[config.mk]
export PLATFORM = ihp-sg13g2
export DESIGN_NAME = ym_mix_accum_flat
export DESIGN_NICKNAME = d
export VERILOG_FILES = /design/src/rtl/ym_mix_accum_if.sv /design/src/rtl/ym_mix_accum.sv /design/src/flat_wrapper.sv
export SDC_FILE = /design/constraint.sdc
export NUM_CORES = 1
export LEC_CHECK = 0
export BUFFER_PORTS_ARGS = -buffer_cell sg13g2_buf_4
export CAP_MARGIN = 20
export CORE_MARGIN = 18
export CORE_UTILIZATION = 40
export DETAILED_ROUTE_END_ITERATION = 6
export HOLD_SLACK_MARGIN = 0.06
export PLACE_DENSITY_LB_ADDON = 0.1
export RECOVER_POWER = 50
export SYNTH_ARGS = -nofsm -noshare
export SYNTH_HDL_FRONTEND = slang
export SYNTH_SLANG_ARGS = --single-unit
[constraint.sdc]
create_clock -name MCLK -period 2.08 [get_ports MCLK]
set_input_delay 0.208 -clock MCLK [delete_from_list [all_inputs] [get_ports MCLK]]
set_output_delay 0.208 -clock MCLK [all_outputs]
set_load 0.005 [all_outputs]
[src/rtl/ym_mix_accum_if.sv]
// Slot input and stereo output bundle for ym_mix_accum.
// The master drives slots and clip_clear; the slave returns the mixed frame.
interface ym_mix_accum_if #(
  parameter int unsigned IN_WIDTH  = 9,
  parameter int unsigned OUT_WIDTH = 16
) ();

  logic                 clk_en;
  logic                 slot_valid;
  logic                 slot_sync;
  logic [IN_WIDTH-1:0]  ch_value;
  logic [1:0]           ch_pan;
  logic                 clip_clear;

  logic [OUT_WIDTH-1:0] out_l;
  logic [OUT_WIDTH-1:0] out_r;
  logic                 out_valid;
  logic                 frame_err;
  logic                 clip_l;
  logic                 clip_r;

  modport master (
    output clk_en, slot_valid, slot_sync, ch_value, ch_pan, clip_clear,
    input  out_l, out_r, out_valid, frame_err, clip_l, clip_r
  );

  modport slave (
    input  clk_en, slot_valid, slot_sync, ch_value, ch_pan, clip_clear,
    output out_l, out_r, out_valid, frame_err, clip_l, clip_r
  );

endinterface

[src/rtl/ym_mix_accum.sv]
// Time-multiplexed channel mixer: sums CH_COUNT slots per frame into left/right
// accumulators, applies gain, saturates, and publishes one stereo word per frame.
module ym_mix_accum #(
  parameter int unsigned CH_COUNT   = 6,
  parameter int unsigned IN_WIDTH   = 9,
  parameter int unsigned OUT_WIDTH  = 16,
  parameter int unsigned GAIN_SHIFT = 5
) (
  input  logic          MCLK,
  input  logic          reset,
  ym_mix_accum_if.slave bus
);

  localparam int unsigned ACC_W  = IN_WIDTH + $clog2(CH_COUNT);
  localparam int unsigned CNT_W  = $clog2(CH_COUNT + 1);
  localparam int unsigned SH_W   = ACC_W + GAIN_SHIFT;
  localparam int unsigned WIDE_W = ((SH_W > OUT_WIDTH) ? SH_W : OUT_WIDTH) + 1;

  localparam logic signed [WIDE_W-1:0] SAT_MAX =
    {{(WIDE_W - OUT_WIDTH + 1){1'b0}}, {(OUT_WIDTH - 1){1'b1}}};
  localparam logic signed [WIDE_W-1:0] SAT_MIN = ~SAT_MAX;

  typedef enum logic {
    WAIT_SYNC = 1'b0,
    ACCUM     = 1'b1
  } state_e;

  state_e                  state_q, state_d;
  logic [CNT_W-1:0]        count_q, count_d;
  logic signed [ACC_W-1:0] acc_l_q, acc_l_d;
  logic signed [ACC_W-1:0] acc_r_q, acc_r_d;
  logic                    done_q, done_d;
  logic                    frame_err_q, frame_err_d;
  logic                    out_valid_q, out_valid_d;
  logic [OUT_WIDTH-1:0]    out_l_q, out_l_d;
  logic [OUT_WIDTH-1:0]    out_r_q, out_r_d;
  logic                    clip_l_q, clip_l_d;
  logic                    clip_r_q, clip_r_d;

  logic                    accept_c;
  logic                    clear_c;
  logic signed [ACC_W-1:0] ch_ext_c;
  logic [OUT_WIDTH:0]      sat_l_c;
  logic [OUT_WIDTH:0]      sat_r_c;

  // Returns {clipped, value}: acc scaled by the gain then clamped to OUT_WIDTH.
  function automatic logic [OUT_WIDTH:0] saturate(input logic signed [ACC_W-1:0] acc);
    logic signed [WIDE_W-1:0] wide;
    wide = WIDE_W'(acc) <<< GAIN_SHIFT;
    if (wide > SAT_MAX) begin
      saturate = {1'b1, OUT_WIDTH'(SAT_MAX)};
    end else if (wide < SAT_MIN) begin
      saturate = {1'b1, OUT_WIDTH'(SAT_MIN)};
    end else begin
      saturate = {1'b0, OUT_WIDTH'(wide)};
    end
  endfunction

  assign accept_c = bus.clk_en & bus.slot_valid;
  assign clear_c  = bus.clk_en & bus.clip_clear;
  assign ch_ext_c = ACC_W'($signed(bus.ch_value));
  assign sat_l_c  = saturate(acc_l_q);
  assign sat_r_c  = saturate(acc_r_q);

  // Frame FSM: slot acceptance, accumulation and error detection.
  always_comb begin
    state_d     = state_q;
    count_d     = count_q;
    acc_l_d     = acc_l_q;
    acc_r_d     = acc_r_q;
    done_d      = 1'b0;
    frame_err_d = 1'b0;

    if (accept_c) begin
      if (bus.slot_sync) begin
        // ACCUM always holds count < CH_COUNT, so a sync there is an early restart.
        frame_err_d = (state_q == ACCUM);
        acc_l_d     = bus.ch_pan[1] ? ch_ext_c : '0;
        acc_r_d     = bus.ch_pan[0] ? ch_ext_c : '0;
        count_d     = CNT_W'(1);
        state_d     = ACCUM;
      end else if (state_q == WAIT_SYNC) begin
        frame_err_d = 1'b1;
      end else begin
        if (bus.ch_pan[1]) acc_l_d = acc_l_q + ch_ext_c;
        if (bus.ch_pan[0]) acc_r_d = acc_r_q + ch_ext_c;
        count_d = count_q + CNT_W'(1);
        if (count_d == CNT_W'(CH_COUNT)) begin
          state_d = WAIT_SYNC;
          done_d  = 1'b1;
        end
      end
    end
  end

  // Output stage runs on every MCLK so a pending frame publishes even with clk_en low.
  always_comb begin
    out_valid_d = done_q;
    out_l_d     = out_l_q;
    out_r_d     = out_r_q;
    clip_l_d    = clip_l_q & ~clear_c;
    clip_r_d    = clip_r_q & ~clear_c;
    if (done_q) begin
      out_l_d = sat_l_c[OUT_WIDTH-1:0];
      out_r_d = sat_r_c[OUT_WIDTH-1:0];
      if (sat_l_c[OUT_WIDTH]) clip_l_d = 1'b1;
      if (sat_r_c[OUT_WIDTH]) clip_r_d = 1'b1;
    end
  end

  always_ff @(posedge MCLK) begin
    if (reset) begin
      state_q     <= WAIT_SYNC;
      count_q     <= '0;
      acc_l_q     <= '0;
      acc_r_q     <= '0;
      done_q      <= 1'b0;
      frame_err_q <= 1'b0;
      out_valid_q <= 1'b0;
      out_l_q     <= '0;
      out_r_q     <= '0;
      clip_l_q    <= 1'b0;
      clip_r_q    <= 1'b0;
    end else begin
      state_q     <= state_d;
      count_q     <= count_d;
      acc_l_q     <= acc_l_d;
      acc_r_q     <= acc_r_d;
      done_q      <= done_d;
      frame_err_q <= frame_err_d;
      out_valid_q <= out_valid_d;
      out_l_q     <= out_l_d;
      out_r_q     <= out_r_d;
      clip_l_q    <= clip_l_d;
      clip_r_q    <= clip_r_d;
    end
  end

  assign bus.out_l     = out_l_q;
  assign bus.out_r     = out_r_q;
  assign bus.out_valid = out_valid_q;
  assign bus.frame_err = frame_err_q;
  assign bus.clip_l    = clip_l_q;
  assign bus.clip_r    = clip_r_q;

endmodule

[src/flat_wrapper.sv]
// flat-port wrapper written by rule: the top's interface ports become plain ports
module ym_mix_accum_flat 
#(
  parameter int unsigned CH_COUNT   = 6,
  parameter int unsigned IN_WIDTH   = 9,
  parameter int unsigned OUT_WIDTH  = 16,
  parameter int unsigned GAIN_SHIFT = 5
)
  (MCLK, reset, bus_clk_en, bus_slot_valid, bus_slot_sync, bus_ch_value, bus_ch_pan, bus_clip_clear, bus_out_l, bus_out_r, bus_out_valid, bus_frame_err, bus_clip_l, bus_clip_r);
  ym_mix_accum_if #(.IN_WIDTH(IN_WIDTH), .OUT_WIDTH(OUT_WIDTH)) bus_i ();
  input  logic MCLK;
  input  logic reset;
  input wire logic [$bits(bus_i.clk_en)-1:0] bus_clk_en;
  input wire logic [$bits(bus_i.slot_valid)-1:0] bus_slot_valid;
  input wire logic [$bits(bus_i.slot_sync)-1:0] bus_slot_sync;
  input wire logic [$bits(bus_i.ch_value)-1:0] bus_ch_value;
  input wire logic [$bits(bus_i.ch_pan)-1:0] bus_ch_pan;
  input wire logic [$bits(bus_i.clip_clear)-1:0] bus_clip_clear;
  output wire logic [$bits(bus_i.out_l)-1:0] bus_out_l;
  output wire logic [$bits(bus_i.out_r)-1:0] bus_out_r;
  output wire logic [$bits(bus_i.out_valid)-1:0] bus_out_valid;
  output wire logic [$bits(bus_i.frame_err)-1:0] bus_frame_err;
  output wire logic [$bits(bus_i.clip_l)-1:0] bus_clip_l;
  output wire logic [$bits(bus_i.clip_r)-1:0] bus_clip_r;
  assign bus_i.clk_en = bus_clk_en;
  assign bus_i.slot_valid = bus_slot_valid;
  assign bus_i.slot_sync = bus_slot_sync;
  assign bus_i.ch_value = bus_ch_value;
  assign bus_i.ch_pan = bus_ch_pan;
  assign bus_i.clip_clear = bus_clip_clear;
  assign bus_out_l = bus_i.out_l;
  assign bus_out_r = bus_i.out_r;
  assign bus_out_valid = bus_i.out_valid;
  assign bus_frame_err = bus_i.frame_err;
  assign bus_clip_l = bus_i.clip_l;
  assign bus_clip_r = bus_i.clip_r;
  ym_mix_accum #(.CH_COUNT(CH_COUNT), .IN_WIDTH(IN_WIDTH), .OUT_WIDTH(OUT_WIDTH), .GAIN_SHIFT(GAIN_SHIFT)) u_core (.MCLK(MCLK), .reset(reset), .bus(bus_i));
endmodule
==> key figures, run 1 <==
Setup path
  • Worst Setup SP: u_core.acc_l_q[1]
  • Crit path DAT: 2.06 ns
  • Origin of the critical flop-to-flop path: u_core.acc_l_q[1]
  • Crit end category: register
  • CP endpoint: u_core.acc_l_q[9]
  • FF-to-FF path depth: 9
  • Worst Path Max Fanout: 6
  • CP Launch Type: register
  • Crit path kind: register to register
  • Worst R2R End: u_core.acc_l_q[9]
  • Worst EP required: 2.28 ns
  • FF-to-FF setup slack: 0.23 ns

Timing
  • Tcrit/Tclk final: 89.1%
  • RSZ-0062 raised after global routing: no
  • Final Hold Vio Count: 0
  • Final slew viol count: 0
  • Layout Skew: 0.00465 ns
  • Tmin final: 1.85 ns
  • Slew HR: 81.5%
  • Setup violators final: 0
  • Least-Margin Pin Slew: 0.463 ns
  • Fin Setup TNS: 0 ns
  • Max-fanout violation count: 1
  • Fmax: 539 MHz

Clock tree
  • Clk slew on worst S/H paths: 0.03 ns
  • Num CTS Buffers: 17
  • CTS root buffer: buf_4
  • CTS tree: done
  • CTS Buffer Depth: 2
  • Clock sinks: 57
  • H-tree Lvls: 4
  • Worst-Skew Late Latency: 0.33 ns
  • Post-CTS Setup Bufs: 0

Min path
  • Worst Hold Class: primary input to register

Routing
  • WL Metal2: 7.24 mm
  • Top Metal Used: Metal4
  • DR WL Metal3: 7.19 mm
  • 1st-pass router iterations: 4
  • # DRC: 0
  • Vias per inst: 5.98
  • Wire length on Metal4: 231 um
  • Final wirelength: 14.7 mm
  • 1st-iter DRT viols: 183
  • Final ANT Viol Nets: 0
  • Total vias in the final route: 3,671
  • Wirelength per Cell: 23.9 um

Cells and area
  • Area Overhead vs Synth: 16.8%
  • Filler Cell Count: 1,110
  • ANT cells: 0
  • Share of cells above drive strength 1: 6.68%
  • Final Non-Filler Cells: 614
  • Layout Nets: 626
  • Area of the multi-input gates: 3570 um^2
  • Register area: 2790 um^2

Synthesis
  • Simple-Gate Fraction of Synth Area: 19.8%
  • XOR/XNOR Fraction of Synth Area: 3.45%
  • Mux cell area share after synthesis: 3.58%
  • Compound-Gate Fraction of Synth Area: 23.1%
  • Post-synth cell types: 35
  • Synth warn: 1
  • Register area share after synthesis: 39.0%
  • Cell area after synthesis: 7150 um^2
  • Largest family of logic cells by synthesized area: compound AO/OA/AOI/OAI gates
  • Avg Cell Area, Syn: 14.1 um^2
  • Yosys reg bits: 57
  • Gate Count Post-Synth: 509

Flow run
  • MaxCap Viol Count: 0

GRT
  • First-pass GRT wire length: 23.4 mm
  • Vias in the first global route: 3,699
  • Antenna violations before repair: 0
  • All-Layer GR Usage: 7.25%
  • Largest net degree at the start of global routing: 17
  • Congestion Overflow GR: 0

Power and ir drop
  • LEAKAGE: 608 nW
  • Cell Pwr Density: 326 nW/um^2
  • Peak VDD IR: 8.89 mV

Floorplanning
  • Row count: 35
  • Core region area: 17,700 um^2
  • Starting Density: 40.5%
  • Boundary pin count: 53
  • Die footprint: 28,800 um^2
  • # Taps: 0
  • Die Width: 170 um
  • Die span in y: 170 um

Place
  • Gp weighted congestion: 0.488
  • Placed cell count: 589
  • Buffers added on ports: 52
  • Hpwl dp: 11.5 mm

Status
  • Failing checks: fanout limit
  • Status: finished with violations
==> power by group <==
| group | total (mW) | switching, mW | internal, mW |
|---|---|---|---|
| combinational | 0.244 | 0.143 | 0.101 |
| sequential | 1.54 | 0.0274 | 1.52 |
| clock | 0.939 | 0.350 | 0.588 |
| total | 2.73 | 0.521 | 2.20 |
==> flip-flops by register name (all words and copies together) (netlist names) <==
register and flops:
u_core.acc_l_q 12, u_core.acc_r_q 12, u_core.bus.out_l 12, u_core.bus.out_r 12, u_core.count_q 3, u_core.bus.clip_l 1, u_core.bus.clip_r 1, u_core.bus.frame_err 1
u_core.bus.out_valid 1, u_core.done_q 1, u_core.state_q 1
==> metrics by stage <==
| step | cell area, um^2 | utilization, % | hold WS (ns) | power, mW | setup WS [ns] |
|---|---|---|---|---|---|
| finish | 8350 | 47.3 | 0.101 | 2.73 | 0.226 |
| detailed placement | 7910 | 44.8 | 0.281 | 1.80 | 0.230 |
| global placement | 7910 | 44.8 | 0.280 | 1.79 | 0.230 |
| floorplan | 7560 | - | 0.270 | 1.75 | 0.441 |
| CTS | 8360 | 47.4 | 0.0850 | 2.75 | 0.235 |
| global route | 8350 | 47.3 | 0.0846 | 2.85 | 0.0488 |
==> area by class of cell <==
type                            count  share of cell area, %
Multi-Input combinational cell    365                   42.7
Sequential cell                    57                   33.4
Timing Repair Buffer               89                   12.3
Tie cell                           57                   4.95
Clock buffer                       17                   4.69
Inverter                           22                   1.43
Clock inverter                      7                  0.456
==> per-layer routing <==
metal | vias up | track usage, %
Metal5 | - | 0
Metal4 | 0 | 0
Metal3 | 52 | 12.5
Metal2 | 1687 | 16.9
Metal1 | 1932 | -
==> cells in the mapped netlist <==
cell      count  area share [%]
xnor2_1      14             2.8
nor2_1       44             4.5
dfrbpq_1     57              39
or2_1         1            0.13
or2_2         1            0.15
nand3b_1      6             1.1
inv_2         1            0.10
a221oi_1      8             1.6
and3_1        7             1.2
buf_4        10             2.0
mux2_2        1            0.28
nor3_2        1            0.23
o21ai_1      69             8.8
nand3_1       8             1.0
buf_8         3            0.99
a21o_1        5            0.89
nor2b_1       4            0.51
or3_2         1            0.20
tiehi         1            0.10
or4_1         1            0.20
nor2_2        3            0.46
nand2b_1      8             1.0
mux2_1       13             3.3
a22oi_1      16             2.4
or3_1         2            0.36
nor3_1       19             2.4
and2_1       16             2.0
inv_1        21             1.6
nor4_1        3            0.46
nand2_1      35             3.6
a21oi_1      74             9.4
nand4_1       2            0.30
buf_1        49             5.0
xor2_1        3            0.61
buf_16        2             1.3
==> repair_timing <==
item / CTS / global route
resized for setup: 0 / 0
endpoints found under the hold margin: 2 / 0
hold buffers: 1 / 0
==> logic make-up (layout without fill, tap and decap cells) <==
group           Yosys count  count (layout)
compound gates          172             172
xor+xnor                 17              17
buf+inv                  86             135
flops                    57              57
mux                      14              14
other cells               1              57
simple gates            162             162
==> worst min-delay path by stage <==
stage	startpoint	endpoint	slack (ns)	cells past startpoint
after floorplan	u_core.bus.clip_l	u_core.bus.clip_l	0.27	2
after global placement	u_core.bus.clip_r	u_core.bus.clip_r	0.28	2
after detailed placement	u_core.bus.clip_l	u_core.bus.clip_l	0.28	2
after CTS	bus_ch_value[0]	u_core.acc_l_q[0]	0.08	3
after global routing	bus_ch_value[0]	u_core.acc_l_q[0]	0.08	3
final	bus_ch_value[0]	u_core.acc_l_q[0]	0.10	3
==> placed cells by master (no fill, tap or decap), types with 17 or more instances in the layout <==
cell type | Yosys | routed
nor3_1 | 19 | 19
tiehi | 1 | 57
nand2_1 | 35 | 35
buf_1 | 49 | 36
nor2_1 | 44 | 44
dlygate4sd2_1 | 0 | 35
o21ai_1 | 69 | 69
inv_1 | 21 | 29
buf_4 | 10 | 17
dfrbpq_1 | 57 | 57
a21oi_1 | 74 | 74
==> critical path, stage by stage (launching register included) <==
cell	delay [ns]
dfrbpq_1	0.25
a22oi_1	0.15
or4_1	0.13
a22oi_1	0.13
o21ai_1	0.13
nand3_1	0.12
a221oi_1	0.36
mux2_1	0.25
mux2_1	0.13
nor3_2	0.08
Power figures use the tool's default switching activity.
==> inputs of run 2 (changes only) <==
ABC_CLOCK_PERIOD_IN_PS = 2080   (was default)
CORE_MARGIN = 24   (was 18)
==> run 2 against run 1 <==
The flow still finishes with violations (fanout limit). First-iteration DRC count up 3.3%. Clock power up 0.5%. Die area up 15%. Clock skew up 0.011 ns. Combinational power about the same. Sequential power about the same. Sequential share of layout area down 0.16 points. Flip-flop and latch count unchanged. Routed wire length up 1.0%. Critical path type is now primary input to register. Highest routed layer unchanged.
==> key figures, run 2 (synthesized netlist as in run 1, its figures left out) <==
Status
  • Status: finished with violations
  • Failing checks: fanout limit

Cells and area
  • ANT cells: 0
  • Layout Nets: 631
  • Share of cells above drive strength 1: 6.30%
  • Commonest non-fill, non-tap cell in the layout: a21oi_1
  • Area Overhead vs Synth: 17.3%
  • Commonest non-fill, non-tap cells in the layout: 74 x a21oi_1, 69 x o21ai_1, 57 x dfrbpq_1, 57 x tiehi, 45 x nor2_1

Clock tree
  • CTS tree: done
  • H-tree Lvls: 4
  • Worst-Skew Late Latency: 0.34 ns
  • Clock sinks: 57
  • CTS Buffer Depth: 2
  • # resized after CTS: 0
  • Num CTS Buffers: 17
  • Post-CTS Hold Buffers: 0
  • CTS root buffer: buf_4
  • Clk slew on worst S/H paths: 0.03 ns
  • Post-CTS Setup Bufs: 0

Timing
  • Final slew viol count: 0
  • Post-route setup slack: 0.236 ns
  • RSZ-0062 raised after global routing: no
  • Max-fanout violation count: 1
  • Setup violators final: 0
  • Final Hold Vio Count: 0
  • Tcrit/Tclk final: 88.6%
  • Least-Margin Pin Slew: 0.323 ns
  • Slew HR: 87.1%
  • Layout Skew: 0.0160 ns
  • Fmax: 542 MHz
  • Worst hold slack: 0.0945 ns
  • Fin Setup TNS: 0 ns
  • Tmin final: 1.84 ns

Routing
  • DR WL Metal3: 7.08 mm
  • 1st-iter DRT viols: 189
  • # DRC: 0
  • Vias per inst: 5.81
  • Total vias in the final route: 3,599
  • Wirelength per Cell: 23.9 um
  • Wire length on Metal4: 368 um
  • Final wirelength: 14.8 mm
  • Final ANT Viol Nets: 0
  • WL Metal2: 7.36 mm
  • 1st-pass router iterations: 5

Setup path
  • CP Launch Type: primary input
  • Crit path max-delay family: buffers and inverters
  • Crit end category: register
  • Critical path cell sequence: dlygate4sd3_1 > buf_4 > nor2_1 > or4_1 > a22oi_1 > o21ai_1 > nand3_1 > a221oi_1 > buf_1 > mux2_1 > mux2_1 > nor3_2
  • Worst Path Max Fanout: 4
  • Crit-path slowest cell: dlygate4sd3_1
  • Crit path kind: primary input to register
  • CP dominant cell by count: mux2_1
  • Slowest stage delay, CP: 0.37 ns
  • Worst Setup SP: bus_ch_value[2]
  • Crit path DAT: 2.05 ns
  • CP bufs+invs: 3
  • Origin of the critical flop-to-flop path: u_core.acc_l_q[1]
  • Worst EP required: 2.29 ns

Power and ir drop
  • Cell Pwr Density: 325 nW/um^2
  • Peak VDD IR: 4.13 mV
  • LEAKAGE: 577 nW

Min path
  • Worst Hold Class: primary input to register
  • Worst Min Path Start: bus_ch_value[0]

Floorplanning
  • Core region area: 17,100 um^2
  • Die span in y: 182 um
  • Starting Density: 41.7%
  • # Taps: 0
  • Die footprint: 33,000 um^2
  • Die Width: 182 um
  • Row count: 34
  • Boundary pin count: 53

GRT
  • Largest net degree at the start of global routing: 17
  • Congestion Overflow GR: 0
  • All-Layer GR Usage: 6.25%
  • Antenna violations before repair: 0
  • Vias in the first global route: 3,681
  • First-pass GRT wire length: 23.6 mm

Place
  • Buffers added on ports: 52
  • Worst slack, placed: 0.264 ns
  • Hpwl dp: 11.7 mm
  • Gp weighted congestion: 0.519

Flow run
  • MaxCap Viol Count: 0
-- run 2: cell types whose count changed in the layout (fill, tap and decap cells not counted), sizes merged --
cell         previous run  this run
buf                    70        73
dlygate4sd2            35        37
-- run 2: worst register-to-register path, delay by kind of cell (launching register included) --
kind | cells | stage delay [ns]
AOI/OAI and AO/OA | 4 | 0.58
and+or+nand+nor | 3 | 0.38
muxes | 2 | 0.33
DFF | 1 | 0.26
buffers and inverters | 1 | 0.15
-- run 2: routing by layer --
metal / track usage, % / vias to the layer above / part of all wire, %
Metal1: - / 1948 / -
Metal5: 0 / - / 0
Metal4: 0.0403 / 0 / 2.5
Metal3: 10.9 / 62 / 48
Metal2: 14.4 / 1589 / 50
-- run 2: power breakdown --
group | internal (mW) | switching [mW] | total (mW)
clock | 0.589 | 0.355 | 0.944
sequential | 1.51 | 0.0264 | 1.54
combinational | 0.103 | 0.142 | 0.245
-- run 2: final timing paths --
kind,endpoint,slack [ns],cells after the start
max,u_core.acc_l_q[9],0.24,12
min,u_core.acc_r_q[0],0.09,3
max reg2reg,u_core.acc_l_q[9],0.24,10
min reg2reg,u_core.bus.clip_l,0.28,2
-- run 2: area by class of cell --
| type | count | area (um^2) |
|---|---|---|
| Tie cell | 57 | 414 |
| Timing Repair Buffer | 94 | 1070 |
| Inverter | 22 | 122 |
| Clock buffer | 17 | 392 |
| Multi-Input combinational cell | 365 | 3570 |
| Clock inverter | 7 | 38.1 |
| Sequential cell | 57 | 2790 |
| Fill cell | 1049 | 8760 |
-- run 2: per-stage QoR --
stage               util [%]  cells  power [mW]  cell area, um^2
floorplan                  -    565        1.75             7560
detailed placement      46.4    594        1.80             7950
global placement        46.4    594        1.79             7950
finish                  48.9    619        2.73             8390
global route            48.9    619        2.83             8390
CTS                     48.9    618        2.75             8380
==> inputs of run 3 (changes only) <==
CORE_UTILIZATION = 38   (was 40)
==> run 3 against run 2 <==
Critical path depth is 2 lower. Highest routed layer unchanged. Sequential power hardly changed. Combinational power about the same. Design area is 0.32% lower. Worst hold slack gained 0.011 ns. Final cell count decreased by 0.32%. Global-route usage shrank 0.20 points. Sequential share of layout area rose by 0.11 points. Via count decreased by 0.14%. Core utilization decreased by 2.7 points. Largest cell class unchanged. Register-to-register slack about the same. The flow still finishes with violations (fanout limit).
==> key figures, run 3 (synthesized netlist as in run 1, its figures left out) <==
GRT
  • First-pass GRT wire length: 23.4 mm
  • All-Layer GR Usage: 6.05%
  • Congestion Overflow GR: 0
  • Largest net degree at the start of global routing: 17
  • Vias in the first global route: 3,686
  • Antenna violations before repair: 0

Setup path
  • Worst Setup SP: u_core.acc_l_q[1]
  • CP Launch Type: register
  • FF-to-FF setup slack: 0.24 ns
  • Crit path max-delay family: compound AO/OA/AOI/OAI gates
  • Worst Path Max Fanout: 6
  • Worst EP required: 2.29 ns
  • CP bufs+invs: 1
  • Origin of the critical flop-to-flop path: u_core.acc_l_q[1]
  • Crit path kind: register to register
  • Crit-path slowest cell: dfrbpq_1
  • Crit path DAT: 2.05 ns
  • FF-to-FF path depth: 10
  • Slowest stage delay, CP: 0.25 ns
  • Crit end category: register
  • Worst R2R End: u_core.acc_l_q[9]
  • Critical path cell sequence: a22oi_1 > or4_1 > a22oi_1 > nor2_2 > o21ai_1 > a221oi_1 > buf_1 > mux2_1 > mux2_1 > nor3_2

Clock tree
  • CTS Buffer Depth: 2
  • Post-CTS Setup Bufs: 0
  • Num CTS Buffers: 17
  • CTS root buffer: buf_4
  • Clock sinks: 57
  • CTS tree: done
  • Clk slew on worst S/H paths: 0.03 ns
  • Worst-Skew Late Latency: 0.34 ns
  • H-tree Lvls: 4

Timing
  • Max-fanout violation count: 1
  • RSZ-0062 raised after global routing: no
  • Layout Skew: 0.0106 ns
  • Least-Margin Pin Slew: 0.288 ns
  • Slew HR: 88.5%
  • Fin Setup TNS: 0 ns
  • Final Hold Vio Count: 0
  • Fmax: 542 MHz
  • Tcrit/Tclk final: 88.7%
  • Final slew viol count: 0
  • Setup violators final: 0
  • Tmin final: 1.85 ns

Routing
  • Final ANT Viol Nets: 0
  • Wirelength per Cell: 24.3 um
  • Vias per inst: 5.82
  • # DRC: 0
  • Total vias in the final route: 3,594
  • Final wirelength: 15.0 mm
  • 1st-pass router iterations: 4
  • 1st-iter DRT viols: 193

Place
  • Buffers added on ports: 52
  • Gp weighted congestion: 0.516
  • Hpwl dp: 12.0 mm
  • Placed cell area: 7930 um^2

Floorplanning
  • Die span in y: 185 um
  • Starting Density: 39.5%
  • Core region area: 18,100 um^2
  • Die footprint: 34,300 um^2
  • Die Width: 185 um
  • # Taps: 0
  • Row count: 35
  • Boundary pin count: 53

Min path
  • Worst Min Path Start: bus_ch_value[0]
  • Hold path cells: 3
  • Worst Hold Class: primary input to register
  • Worst Hold End: u_core.acc_r_q[0]

Cells and area
  • Post-route cell area: 8360 um^2
  • Commonest non-fill, non-tap cell in the layout: a21oi_1
  • Layout Nets: 629
  • Area Overhead vs Synth: 16.9%
  • Filler Cell Count: 1,108
  • Commonest non-fill, non-tap cells in the layout: 74 x a21oi_1, 69 x o21ai_1, 57 x dfrbpq_1, 57 x tiehi, 44 x nor2_1
  • ANT cells: 0
  • Share of cells above drive strength 1: 7.13%
  • Final core utilization: 46.2%

Power and ir drop
  • Peak VDD IR: 4.25 mV
  • LEAKAGE: 642 nW
  • Cell Pwr Density: 325 nW/um^2

Status
  • Failing checks: fanout limit
  • Status: finished with violations

Flow run
  • MaxCap Viol Count: 0
run 3: layout make-up:
cell class              instances  area (um^2)  share of cell area [%]
clock buffers                  17          392                    4.69
clock inverters                 7         38.1                   0.456
inverters                      22          120                    1.43
multi-input cells             365         3570                    42.7
flip-flops and latches         57         2790                    33.4
tie cells                      57          414                    4.95
repair buffers                 92         1040                    12.4
run 3: metrics by stage:
stage | hold WS [ns] | std cells | worst slack [ns] | power, mW
after floorplan | 0.270 | 565 | 0.441 | 1.75
after global placement | 0.278 | 592 | 0.285 | 1.80
after detailed placement | 0.283 | 592 | 0.248 | 1.80
after CTS | 0.0884 | 617 | 0.252 | 2.74
after global routing | 0.0837 | 617 | 0.112 | 2.82
final | 0.105 | 617 | 0.235 | 2.71
run 3: metal layers:
| metal | track usage [%] | wire length, um | vias to the layer above |
|---|---|---|---|
| Metal1 | - | - | 1942 |
| Metal5 | 0 | 0 | - |
| Metal4 | 0 | 285 | 0 |
| Metal3 | 10.7 | 7170 | 56 |
| Metal2 | 13.8 | 7550 | 1596 |
run 3: worst min-delay path: cells and delay by family:
kind | cells | cell delay [ns]
buffers and inverters | 1 | 0.08
and+or+nand+nor | 1 | 0.04
AOI/OAI and AO/OA | 1 | 0.07
run 3: repair_timing:
action / in CTS / in global routing
hold endpoints to repair: 2 / 0
gates resized for setup: 0 / 0
setup endpoints to repair: 0 / 0
hold buffers: 1 / 0
run 3: where the power goes:
group / internal [mW] / total [mW] / switching, mW
sequential: 1.52 / 1.54 / 0.0257
combinational: 0.102 / 0.247 / 0.145
clock: 0.589 / 0.926 / 0.337
total: 2.21 / 2.71 / 0.508
run 3: how the worst max path moves through the flow:
stage / end / cells past startpoint
2_1_floorplan: u_core.acc_l_q[9] / 11
3_3_place_gp: u_core.acc_l_q[9] / 11
4_1_cts: u_core.acc_l_q[9] / 10
5_1_grt: u_core.acc_l_q[9] / 10
3_5_place_dp: u_core.acc_l_q[9] / 11
6_report: u_core.acc_l_q[9] / 10
